<file path="src/rtl/program_loader.sv">
// Boot-time program loader: requests a program over UART (0x99), receives a
// little-endian size and payload, writes 32-bit words to program memory, then acknowledges (0xAA).
module program_loader #(
    parameter int ADDR_WIDTH = 15
) (
    input  logic                  clk,
    input  logic                  reset_n,
    input  logic                  start,
    input  logic                  rx_valid,
    input  logic [7:0]            rx_data,
    input  logic                  tx_ready,
    output logic                  tx_valid,
    output logic [7:0]            tx_data,
    output logic                  prog_we,
    output logic [ADDR_WIDTH-1:0] prog_addr,
    output logic [31:0]           prog_wdata,
    output logic [31:0]           program_data_size,
    output logic                  program_data_size_fetch_finished,
    output logic                  program_data_fetch_finished,
    output logic                  overflow,
    output logic                  busy
);

    typedef enum logic [2:0] {
        IDLE,
        SEND_99,
        RECV_SIZE,
        RECV_DATA,
        FLUSH,
        SEND_AA,
        DONE
    } state_t;

    state_t      state;
    logic [31:0] byte_count;
    logic [31:0] word_buf;
    logic [31:0] merged_word;
    logic [1:0]  lane;
    logic        last_byte;
    logic        word_full;
    logic        beyond_capacity;

    // Both the size field and payload words are assembled little-endian,
    // so the lane is simply the low two bits of the running byte count.
    assign lane            = byte_count[1:0];
    assign word_full       = (lane == 2'd3);
    assign last_byte       = (byte_count == program_data_size - 32'd1);
    assign beyond_capacity = ((byte_count >> (ADDR_WIDTH + 2)) != 32'd0);

    always_comb begin
        merged_word = word_buf;
        case (lane)
            2'd0:    merged_word[7:0]   = rx_data;
            2'd1:    merged_word[15:8]  = rx_data;
            2'd2:    merged_word[23:16] = rx_data;
            default: merged_word[31:24] = rx_data;
        endcase
    end

    assign tx_valid = (state == SEND_99) || (state == SEND_AA);
    assign tx_data  = (state == SEND_99) ? 8'h99 :
                      (state == SEND_AA) ? 8'hAA : 8'h00;
    assign busy     = !((state == IDLE) || (state == DONE));

    always_ff @(posedge clk or negedge reset_n) begin
        if (!reset_n) begin
            state                            <= IDLE;
            byte_count                       <= 32'd0;
            word_buf                         <= 32'd0;
            prog_we                          <= 1'b0;
            prog_addr                        <= '0;
            prog_wdata                       <= 32'd0;
            program_data_size                <= 32'd0;
            program_data_size_fetch_finished <= 1'b0;
            program_data_fetch_finished      <= 1'b0;
            overflow                         <= 1'b0;
        end else begin
            prog_we <= 1'b0;
            // The address advances once the write it belongs to has been issued.
            if (prog_we) begin
                prog_addr <= prog_addr + ADDR_WIDTH'(1);
            end
            case (state)
                IDLE, DONE: begin
                    if (start) begin
                        state                            <= SEND_99;
                        byte_count                       <= 32'd0;
                        word_buf                         <= 32'd0;
                        prog_addr                        <= '0;
                        program_data_size                <= 32'd0;
                        program_data_size_fetch_finished <= 1'b0;
                        program_data_fetch_finished      <= 1'b0;
                        overflow                         <= 1'b0;
                    end
                end
                SEND_99: begin
                    if (tx_ready) begin
                        state <= RECV_SIZE;
                    end
                end
                RECV_SIZE: begin
                    if (rx_valid) begin
                        if (word_full) begin
                            program_data_size                <= merged_word;
                            program_data_size_fetch_finished <= 1'b1;
                            byte_count                       <= 32'd0;
                            word_buf                         <= 32'd0;
                            state <= (merged_word == 32'd0) ? SEND_AA : RECV_DATA;
                        end else begin
                            word_buf   <= merged_word;
                            byte_count <= byte_count + 32'd1;
                        end
                    end
                end
                RECV_DATA: begin
                    if (rx_valid) begin
                        byte_count <= byte_count + 32'd1;
                        if (beyond_capacity) begin
                            overflow <= 1'b1;
                        end
                        // Words past the end of memory are still consumed, just never written.
                        if (word_full || last_byte) begin
                            word_buf <= 32'd0;
                            if (!beyond_capacity) begin
                                prog_we    <= 1'b1;
                                prog_wdata <= merged_word;
                            end
                        end else begin
                            word_buf <= merged_word;
                        end
                        if (last_byte) begin
                            state <= FLUSH;
                        end
                    end
                end
                FLUSH: begin
                    state <= SEND_AA;
                end
                SEND_AA: begin
                    if (tx_ready) begin
                        program_data_fetch_finished <= 1'b1;
                        state                       <= DONE;
                    end
                end
                default: begin
                    state <= IDLE;
                end
            endcase
        end
    end

endmodule

</file>
<file path="config.mk">
export PLATFORM = ihp-sg13g2
export DESIGN_NAME = program_loader
export DESIGN_NICKNAME = d
export VERILOG_FILES = /design/src/rtl/program_loader.sv
export SDC_FILE = /design/constraint.sdc
export NUM_CORES = 1
export LEC_CHECK = 0
export BUFFER_PORTS_ARGS = -buffer_cell sg13g2_buf_1
export CAP_MARGIN = 20
export CORE_AREA = 20 20 181 184
export CTS_CLUSTER_SIZE = 4
export DETAILED_ROUTE_END_ITERATION = 16
export DIE_AREA = 0 0 201 204
export GPL_ROUTABILITY_DRIVEN = 0
export PLACE_DENSITY = 0.91
export SLEW_MARGIN = 20
export SYNTH_ARGS = -nofsm -noshare
export SYNTH_HDL_FRONTEND = slang
export SYNTH_SLANG_ARGS = --single-unit
</file>
<file path="constraint.sdc">
create_clock -name clk -period 4.4 [get_ports clk]
set_input_delay 0.88 -clock clk [delete_from_list [all_inputs] [get_ports clk]]
set_output_delay 0.88 -clock clk [all_outputs]
set_load 0.005 [all_outputs]
</file>
# Word level (Yosys, flattened, before mapping)
# Index checks and enable logic that the tools add are counted.
# classes
n_addsub	3
eq_ne	18
mux	44
n_bitwise	1
n_reduce_logical	20
# op_table
cell	count
$mux W32	10
$pmux W32 S3	2
$pmux W32 S2	1
$mux W8	6
$mux W15	3
$add A32 B1 Y32 const B	1
$eq A32 B32 Y1	1
$logic_not A32 Y1	1
$reduce_bool A32 Y1	1
$sub A32 B1 Y32 const B	1
$mux W3	8
$pmux W3 S6	1
$ne A2 B2 Y1 const B	8
$reduce_and A4 Y1	4
$add A15 B1 Y15 const B	1
$mux W1	10
$eq A3 B3 Y1 const B	3
$reduce_and A7 Y1	1
$eq A3 B2 Y1 const B	2
$pmux W1 S2	3
$reduce_bool A2 Y1	3
$eq A2 B2 Y1 const B	2
$eq A3 B1 Y1 const B	1
$logic_not A3 Y1	1
other kinds (9)	11
# word_totals
ff_bits	150

# Depth between registers and ports, before layout
# Gate-level depths: netlist (run 1).
# logic_depth
depth_word	8
mapped_depth	13
depth_no_buf	9

# Worst setup path after synthesis (run 1)
# OpenSTA, ideal clock, no wires.
# synth_path
kind	input port to flip-flop
from	input rx_valid
to	register byte_count[24]
t_arrival_ns	2.053
t_required_ns	4.276
setup_slack_ns	2.224
stages	10
n_path_buf	3
cell_sequence	buf_1 nand2_1 nand2b_1 buf_1 and4_1 buf_1 nand4_1 nor3_1 xnor2_1 nor2_1
# synth_between
elab_chain_cells	2
# synth_lines
item	line	text
start: declaration	9	input logic rx_valid,
$ne A2 B2 Y1 (no source line)	--	
$reduce_and A4 Y1 (no source line) *	--	
end signal: assignment	111	byte_count <= byte_count + 32'd1;
end signal: assignment	117	byte_count <= byte_count + 32'd1;
end: declaration	35	logic [31:0] byte_count;
# Mark *: on every way between the ends. The rest lies on a longest branch, timed or not.
# A chain may end at the register's enable or synchronous reset.

# Worst setup path after layout (run 1)
# layout_path
from	register program_data_size[0]
to	register prog_wdata[1]
# layout_between
elab_chain_cells	4
# layout_lines
item	line	text
start: declaration	17	output logic [31:0] program_data_size,
start signal: assignment	104	program_data_size <= merged_word;
$sub A32 B1 Y32	47	assign last_byte = (byte_count == program_data_size - 32'd1);
$eq A32 B32 Y1	47	
$logic_or A1 B1 Y1	122	if (word_full || last_byte) begin
$reduce_and A4 Y1 (no source line)	--	
end signal: assignment	126	prog_wdata <= merged_word;
end: declaration	16	output logic [31:0] prog_wdata,
# No other way between the ends.

==> flow_summary.yaml, run 1 <==
run_status:
  outcome: "complete, but fails checks"
  violations: "fanout limit"
synth:
  synth_area_per_cell_um2: 15.5
  syn_area_mm2: 0.0163
  synthMostInstantiatedCell: "dfrbpq_1"
  synth_top_area_cell: "dfrbpq_1"
  yosysWarnings: 1
  synthCells: 1047
  synth-seq-cells: 150
  synth_top_area_share_pct: 45.2
  synth_area_leaders: "dfrbpq_1 45%, mux2_1 5.5%, o21ai_1 5.3%"
  yosysSeqAreaShare_pct: 45.2
  synth_cell_types: 36
  synth_common_cells: "150 x dfrbpq_1, 95 x o21ai_1, 89 x buf_1, 89 x nor2_1, 83 x inv_1"
  synth_flop_cell: "dfrbpq_1"
route:
  routedWlPerCell_um: 30.8
  vias: 8568
  drtPass1Iterations: 5
  drt_iter0_drc: 739
  routed_via_density: 7.19
  wl_metal2_mm: 18.1
  wl_metal3_mm: 14.6
  metal4_wirelength_mm: 3.86
  post-route-drc-count: 0
  wirelength_mm: 36.7
  routed.top_layer: "Metal5"
  antenna_left: 0
clock_network:
  clkLatencyLatePin_ps: 390
  cts_resized: 0
  cts_buffers: 49
  cts_root_buf: "buf_8"
  path_clk_slew_ps: 20
  cts_tree: "built"
  post-cts-setup-buffer-count: 0
  cts_buffer_depth: 3
  htree_levels: 5
  cts_sinks: 150
  postCtsHoldBufs: 0
placed_design:
  dp_hpwl_mm: 26.6
  place_inst: 1132
  io_buffers: 103
worst_setup_path:
  cp.arrival_ps: 3280
  crit_chain: "nor4_2 -> nand3_1 -> nor4_1 -> xnor2_1 -> or4_1 -> nor4_2 -> nand3_1 -> a21oi_2 -> buf_1 -> buf_1 -> mux2_1"
  start_kind: "register"
  critPathTopFamily: "simple AND/OR/NAND/NOR gates"
  crit_type: "register to register"
  slowest_stage: "nand3_1"
  required_ps: 4650
  slowest_delay_ps: 400
  worstPathMaxFanout: 8
  end_kind: "register"
  crit_buf_inv: 2
final_layout:
  fin_nets: 1196
  n_antenna_cell: 0
  syn_to_final_growth_pct: 12.2
  fin_util_pct: 71.5
  fillers: 1115
  stdcell_count: 1191
  layout-drive-gt1-share_pct: 5.29
power_and_ir_drop:
  power_leakage_nw: 580
  power_density_mw_per_mm2: 288
  p_int_mw: 3.85
  p_comb_share_pct: 22.5
  peakVddDrop_v: 0.00487
  power_switching_share_pct: 26.6
  p_seq_share_pct: 47.6
  clockPowerShare_pct: 29.9
  switching_power_mw: 1.40
global_routing:
  grt_start_max_net_pins: 17
  antenna_found_initial: 0
  grt_pass1_vias: 7862
  grt_overflow: 0
  grt_pass1_wl_mm: 55.7
  grt_use_total_pct: 11.8
floorplanning:
  core_area_mm2: 0.0255
  die_w_um: 201
  taps: 0
  pin_count: 106
  die_y_um: 204
  die-area_mm2: 0.0410
  rows: 42
  initial_core_util_pct: 63.8
sta:
  finalCritPeriodShare_pct: 69.1
  finalSetupViolations: 0
  finalHoldViolCount: 0
  setup_tns_ps: 0
  drv_fanout: 1
  fin_crit_ps: 3040
  rsz0062_at_grt: "no"
  skew_ps: 23.5
  slew_viol_final: 0
  worstMarginPinSlew_ps: 443
  fmaxAchievable_mhz: 329
  slew_headroom_pct: 82.3
job:
  drv_cap: 0
worst_hold_path:
  hold_class: "register to register"
-- power by group through the flow --
stage,clock (mW),sequential [mW],combinational (mW)
after global routing,1.63,2.53,1.29
after global placement,0,2.49,1.11
after detailed placement,0,2.51,1.14
after floorplan,0,2.42,0.845
after CTS,1.57,2.50,1.17
final,1.57,2.50,1.18
-- sequential cells by signal, summed over array words and instances (netlist names) --
signal,cells
state,3
prog_we,1
byte_count,32
program_data_size,32
program_data_size_fetch_finished,1
word_buf,32
prog_wdata,32
prog_addr,15
overflow,1
program_data_fetch_finished,1
-- path summary, 6_finish.rpt --
kind / startpoint / endpoint / slack, ps / cells past startpoint
min in group asynchronous: reset_n / prog_wdata[9]$_DFFE_PN0P_ / 810 / 1
min reg2reg: word_buf[31]$_DFFE_PN0P_ / word_buf[31]$_DFFE_PN0P_ / 290 / 1
min: word_buf[31]$_DFFE_PN0P_ / word_buf[31]$_DFFE_PN0P_ / 290 / 1
max: program_data_size[0]$_DFFE_PN0P_ / prog_wdata[1]$_DFFE_PN0P_ / 1360 / 11
max reg2reg: program_data_size[0]$_DFFE_PN0P_ / prog_wdata[1]$_DFFE_PN0P_ / 1360 / 11
max in group asynchronous: reset_n / overflow$_DFFE_PN0P_ / 2610 / 5
-- metrics by stage --
| step | area [um^2] | hold slack, ps | power [mW] | worst slack [ps] |
|---|---|---|---|---|
| 6_report | 18300 | 288 | 5.25 | 1360 |
| 5_1_grt | 18300 | 296 | 5.46 | 1250 |
| 4_1_cts | 18300 | 290 | 5.23 | 1470 |
| 3_5_place_dp | 16700 | 283 | 3.64 | 1560 |
| 3_3_place_gp | 16700 | 282 | 3.60 | 1710 |
| 2_1_floorplan | 16300 | 269 | 3.27 | 2220 |
-- area by class of cell --
| cell class | count | area (um^2) | area share (%) |
|---|---|---|---|
| clock buffers | 49 | 1500 | 8.24 |
| clock inverters | 10 | 54.4 | 0.298 |
| inverters | 83 | 452 | 2.47 |
| multi-input cells | 704 | 7480 | 41.0 |
| flip-flops and latches | 150 | 7350 | 40.3 |
| tie cells | 2 | 14.5 | 0.0795 |
| repair buffers | 193 | 1400 | 7.67 |
-- cell families (layout without fill, tap and decap cells) --
family	after synthesis	after routing	share of synthesized area, %
XOR/XNOR	59	59	5.26
AND/OR/NAND/NOR	393	393	22.6
flip-flops	150	150	45.2
buffers and inverters	192	335	8.85
multiplexers	50	50	5.70
other	1	2	0.0446
AO/OA/AOI/OAI	202	202	12.4
-- layout by cell type (no fill, tap or decap), drive strengths merged, types with 19 or more instances in the layout --
| cell type | instances |
|---|---|
| nand3 | 59 |
| o21ai | 95 |
| dfrbpq | 150 |
| a21oi | 32 |
| nor3 | 35 |
| mux2 | 49 |
| nor2b | 29 |
| xor2 | 25 |
| nand2b | 19 |
| nor4 | 32 |
| a22oi | 62 |
| nor2 | 89 |
| nand2 | 52 |
| nand4 | 22 |
| inv | 93 |
| buf | 242 |
| xnor2 | 34 |
-- worst reg2reg max path: cells and delay by family (launching register included) --
kind | cells | stage delay, ps
simple gates | 6 | 1620
buf+inv | 2 | 510
flops | 1 | 240
mux | 1 | 210
compound gates | 1 | 170
xor+xnor | 1 | 150
-- layer usage --
layer | track usage (%) | up-vias
Metal2 | 31.3 | 4003
Metal1 | - | 3999
Metal5 | 0 | -
Metal3 | 16.4 | 556
Metal4 | 1.06 | 10
(Power assumes the default switching activity.)
==> run 2: changes to the inputs <==
--- a/config.mk
+++ b/config.mk
@@ -5,6 +5,7 @@
 export SDC_FILE = /design/constraint.sdc
 export NUM_CORES = 1
 export LEC_CHECK = 0
+export ABC_AREA = 1
 export BUFFER_PORTS_ARGS = -buffer_cell sg13g2_buf_1
 export CAP_MARGIN = 20
 export CORE_AREA = 20 20 181 184
@@ -12,7 +13,7 @@
 export DETAILED_ROUTE_END_ITERATION = 16
 export DIE_AREA = 0 0 201 204
 export GPL_ROUTABILITY_DRIVEN = 0
-export PLACE_DENSITY = 0.91
+export PLACE_DENSITY = 0.86
 export SLEW_MARGIN = 20
 export SYNTH_ARGS = -nofsm -noshare
 export SYNTH_HDL_FRONTEND = slang
==> constraint.sdc (replaced) <==
create_clock -name clk -period 3 [get_ports clk]
set_input_delay 0.6 -clock clk [delete_from_list [all_inputs] [get_ports clk]]
set_output_delay 0.6 -clock clk [all_outputs]
set_load 0.005 [all_outputs]
==> run 2 against run 1 <==
Worst hold slack got worse by 11 ps. Register-to-register slack got worse by 1500 ps. Worst setup slack got worse by 1500 ps. Wire length decreased by 2.4%. Final area increased by 1.7%. Via count decreased by 1.0%. Die area unchanged. Combinational power increased to 4.0 times the previous value. Synthesized area decreased by 7.2%. The flow finishes with violations (fanout limit, setup timing). Non-clock buffer count increased by 53.
==> flow_summary.yaml, run 2 <==
sta:
  skew_ps: 7.28
  fin_crit_ps: 3170
  drv_fanout: 1
  finalCritPeriodShare_pct: 106
  fmaxAchievable_mhz: 315
  worstMarginPinSlew_ps: 403
  finalHoldViolCount: 0
  slew_viol_final: 0
  rsz0062_at_grt: "yes"
  setup_tns_ps: -8260
  slew_headroom_pct: 83.9
  finalSetupViolations: 68
  layout_setup_ws_ps: -172
global_routing:
  antenna_found_initial: 0
  grt_pass1_wl_mm: 51.4
  grt_pass1_vias: 7720
  grt_start_max_net_pins: 17
  grt_use_total_pct: 10.8
  grt_overflow: 0
clock_network:
  cts_tree: "built"
  cts_buffers: 49
  cts_sinks: 150
  htree_levels: 5
  cts_buffer_depth: 3
  path_clk_slew_ps: 30
  cts_root_buf: "buf_8"
  clkLatencyLatePin_ps: 370
synth:
  synthMostInstantiatedCell: "nand2_1"
  yosysWarnings: 1
  synth-seq-cells: 150
  synth_common_cells: "188 x nand2_1, 154 x inv_1, 150 x dfrbpq_1"
  synth_flop_cell: "dfrbpq_1"
  synth_cell_types: 30
  syn_area_mm2: 0.0151
  synth_area_per_cell_um2: 14.0
  synth_top_area_share_pct: 48.7
  synth_area_leaders: "dfrbpq_1 49%, nand2_1 9.0%, a21oi_1 5.8%"
  synth_top_area_cell: "dfrbpq_1"
  synthCells: 1077
  yosysSeqAreaShare_pct: 48.7
final_layout:
  layout_commonest_cell: "buf_1"
  layout-drive-gt1-share_pct: 16.9
  n_antenna_cell: 0
  stdcell_area_mm2: 0.0186
  syn_to_final_growth_pct: 22.9
  fin_nets: 1333
  mostFrequentLayoutCells: "218 x buf_1, 170 x nand2_1, 161 x inv_1"
  multiInputGateArea_mm2: 0.00662
  fillers: 1063
  seq_area_mm2: 0.00736
floorplanning:
  core_area_mm2: 0.0255
  initial_core_util_pct: 59.2
  die_y_um: 204
  rows: 42
  taps: 0
  pin_count: 106
  die-area_mm2: 0.0410
  die_w_um: 201
route:
  antenna_left: 0
  post-route-drc-count: 0
  vias: 8479
  drt_iter0_drc: 645
  routedWlPerCell_um: 26.9
  drtPass1Iterations: 7
  wirelength_mm: 35.8
  routed_via_density: 6.38
worst_setup_path:
  reg2regPathDepth: 26
  rrSetupSlack_ps: -170
  crit_type: "register to register"
  timing.rr.end: "prog_wdata[3]$_DFFE_PN0P_"
  worstPathMaxFanout: 6
  r2r_start: "program_data_size[0]$_DFFE_PN0P_"
  start_kind: "register"
  required_ps: 3250
  end_kind: "register"
  cp.arrival_ps: 3420
worst_hold_path:
  hold_end: "word_buf[27]$_DFFE_PN0P_"
  hp-start: "word_buf[27]$_DFFE_PN0P_"
  hold_class: "register to register"
  hold_path_depth: 2
run_status:
  outcome: "complete, but fails checks"
  violations: "fanout limit, setup timing"
power_and_ir_drop:
  power_density_mw_per_mm2: 558
  power_leakage_nw: 585
  peakVddDrop_v: 0.00962
placed_design:
  io_buffers: 103
  dpl_cell_area_mm2: 0.0161
  dp_hpwl_mm: 24.9
job:
  drv_cap: 0
==> run 2: cell type report <==
type                    count  area share [%]
multi-input cells         715            35.7
repair buffers            246            11.6
clock buffers              49            8.10
flip-flops and latches    150            39.6
clock inverters            10           0.293
tie cells                   2          0.0782
inverters                 156            4.68
==> run 2: report_power, final <==
part | switching [mW] | internal, mW | total (mW)
combinational | 2.87 | 1.86 | 4.74
sequential | 0.154 | 3.18 | 3.33
clock | 0.709 | 1.59 | 2.30
total | 3.74 | 6.63 | 10.4
==> run 2: how the worst max path moves through the flow <==
| stage | from | to | slack (ps) |
|---|---|---|---|
| 2_1_floorplan | program_data_size[0]$_DFFE_PN0P_ | prog_wdata[0]$_DFFE_PN0P_ | 200 |
| 3_3_place_gp | program_data_size[0]$_DFFE_PN0P_ | word_buf[3]$_DFFE_PN0P_ | 20 |
| 3_5_place_dp | program_data_size[0]$_DFFE_PN0P_ | prog_wdata[3]$_DFFE_PN0P_ | -40 |
| 4_1_cts | program_data_size[3]$_DFFE_PN0P_ | prog_wdata[24]$_DFFE_PN0P_ | 2 |
| 5_1_grt | program_data_size[0]$_DFFE_PN0P_ | prog_wdata[23]$_DFFE_PN0P_ | -360 |
| 6_report | program_data_size[0]$_DFFE_PN0P_ | prog_wdata[3]$_DFFE_PN0P_ | -170 |
==> run 2: repair_timing <==
action	CTS	global route
hold buffers	0	0
gates resized for setup	23	85
hold endpoints to repair	0	0
pin swaps	9	24
setup buffers	14	20
setup endpoints to repair	63	109
==> run 2: logic make-up after synthesis <==
logic type                synth area share (%)
buffers and inverters                     9.53
AOI/OAI and AO/OA                         9.67
other                                   0.0481
xor gates and xnor gates                  2.02
DFF                                       48.7
and+or+nand+nor                           30.1
==> run 2: metal layers <==
metal / global-route usage, % / wire length, um
Metal2: 28.8 / 18700
Metal3: 15.2 / 13400
Metal4: 0.755 / 3600
Metal5: 0 / 110
==> run 2: metrics by stage <==
step                power [mW]  util (%)  hold WS (ps)  worst slack [ps]  cells
global placement          7.05      63.2           259              23.9   1237
floorplan                 6.19         -           249               196   1078
CTS                       9.71      70.3           270              2.00   1310
finish                    10.4      72.7           277              -172   1328
global route              10.9      72.7           286              -359   1328
detailed placement        7.17      63.2           262             -36.6   1237
==> run 2: worst max-delay path, stage by stage, from the launching register on <==
cell and delay [ps]:
dfrbpq_2 190, nor2_2 70, nand4_1 140, buf_1 110, nor3_2 90, nand4_1 180, nor3_2 120, nand4_1 120
buf_2 120, nor3_2 110, nand4_1 160, nor3_2 160, nand4_1 190, nor3_2 160, nand3_1 100, buf_4 110
nor2_2 50, nand2b_2 60, xnor2_1 110, a21oi_2 100, nand2_2 90, nand2_2 100, nand2_2 90, buf_8 120
buf_4 100, nand2_2 40, nand2_2 50
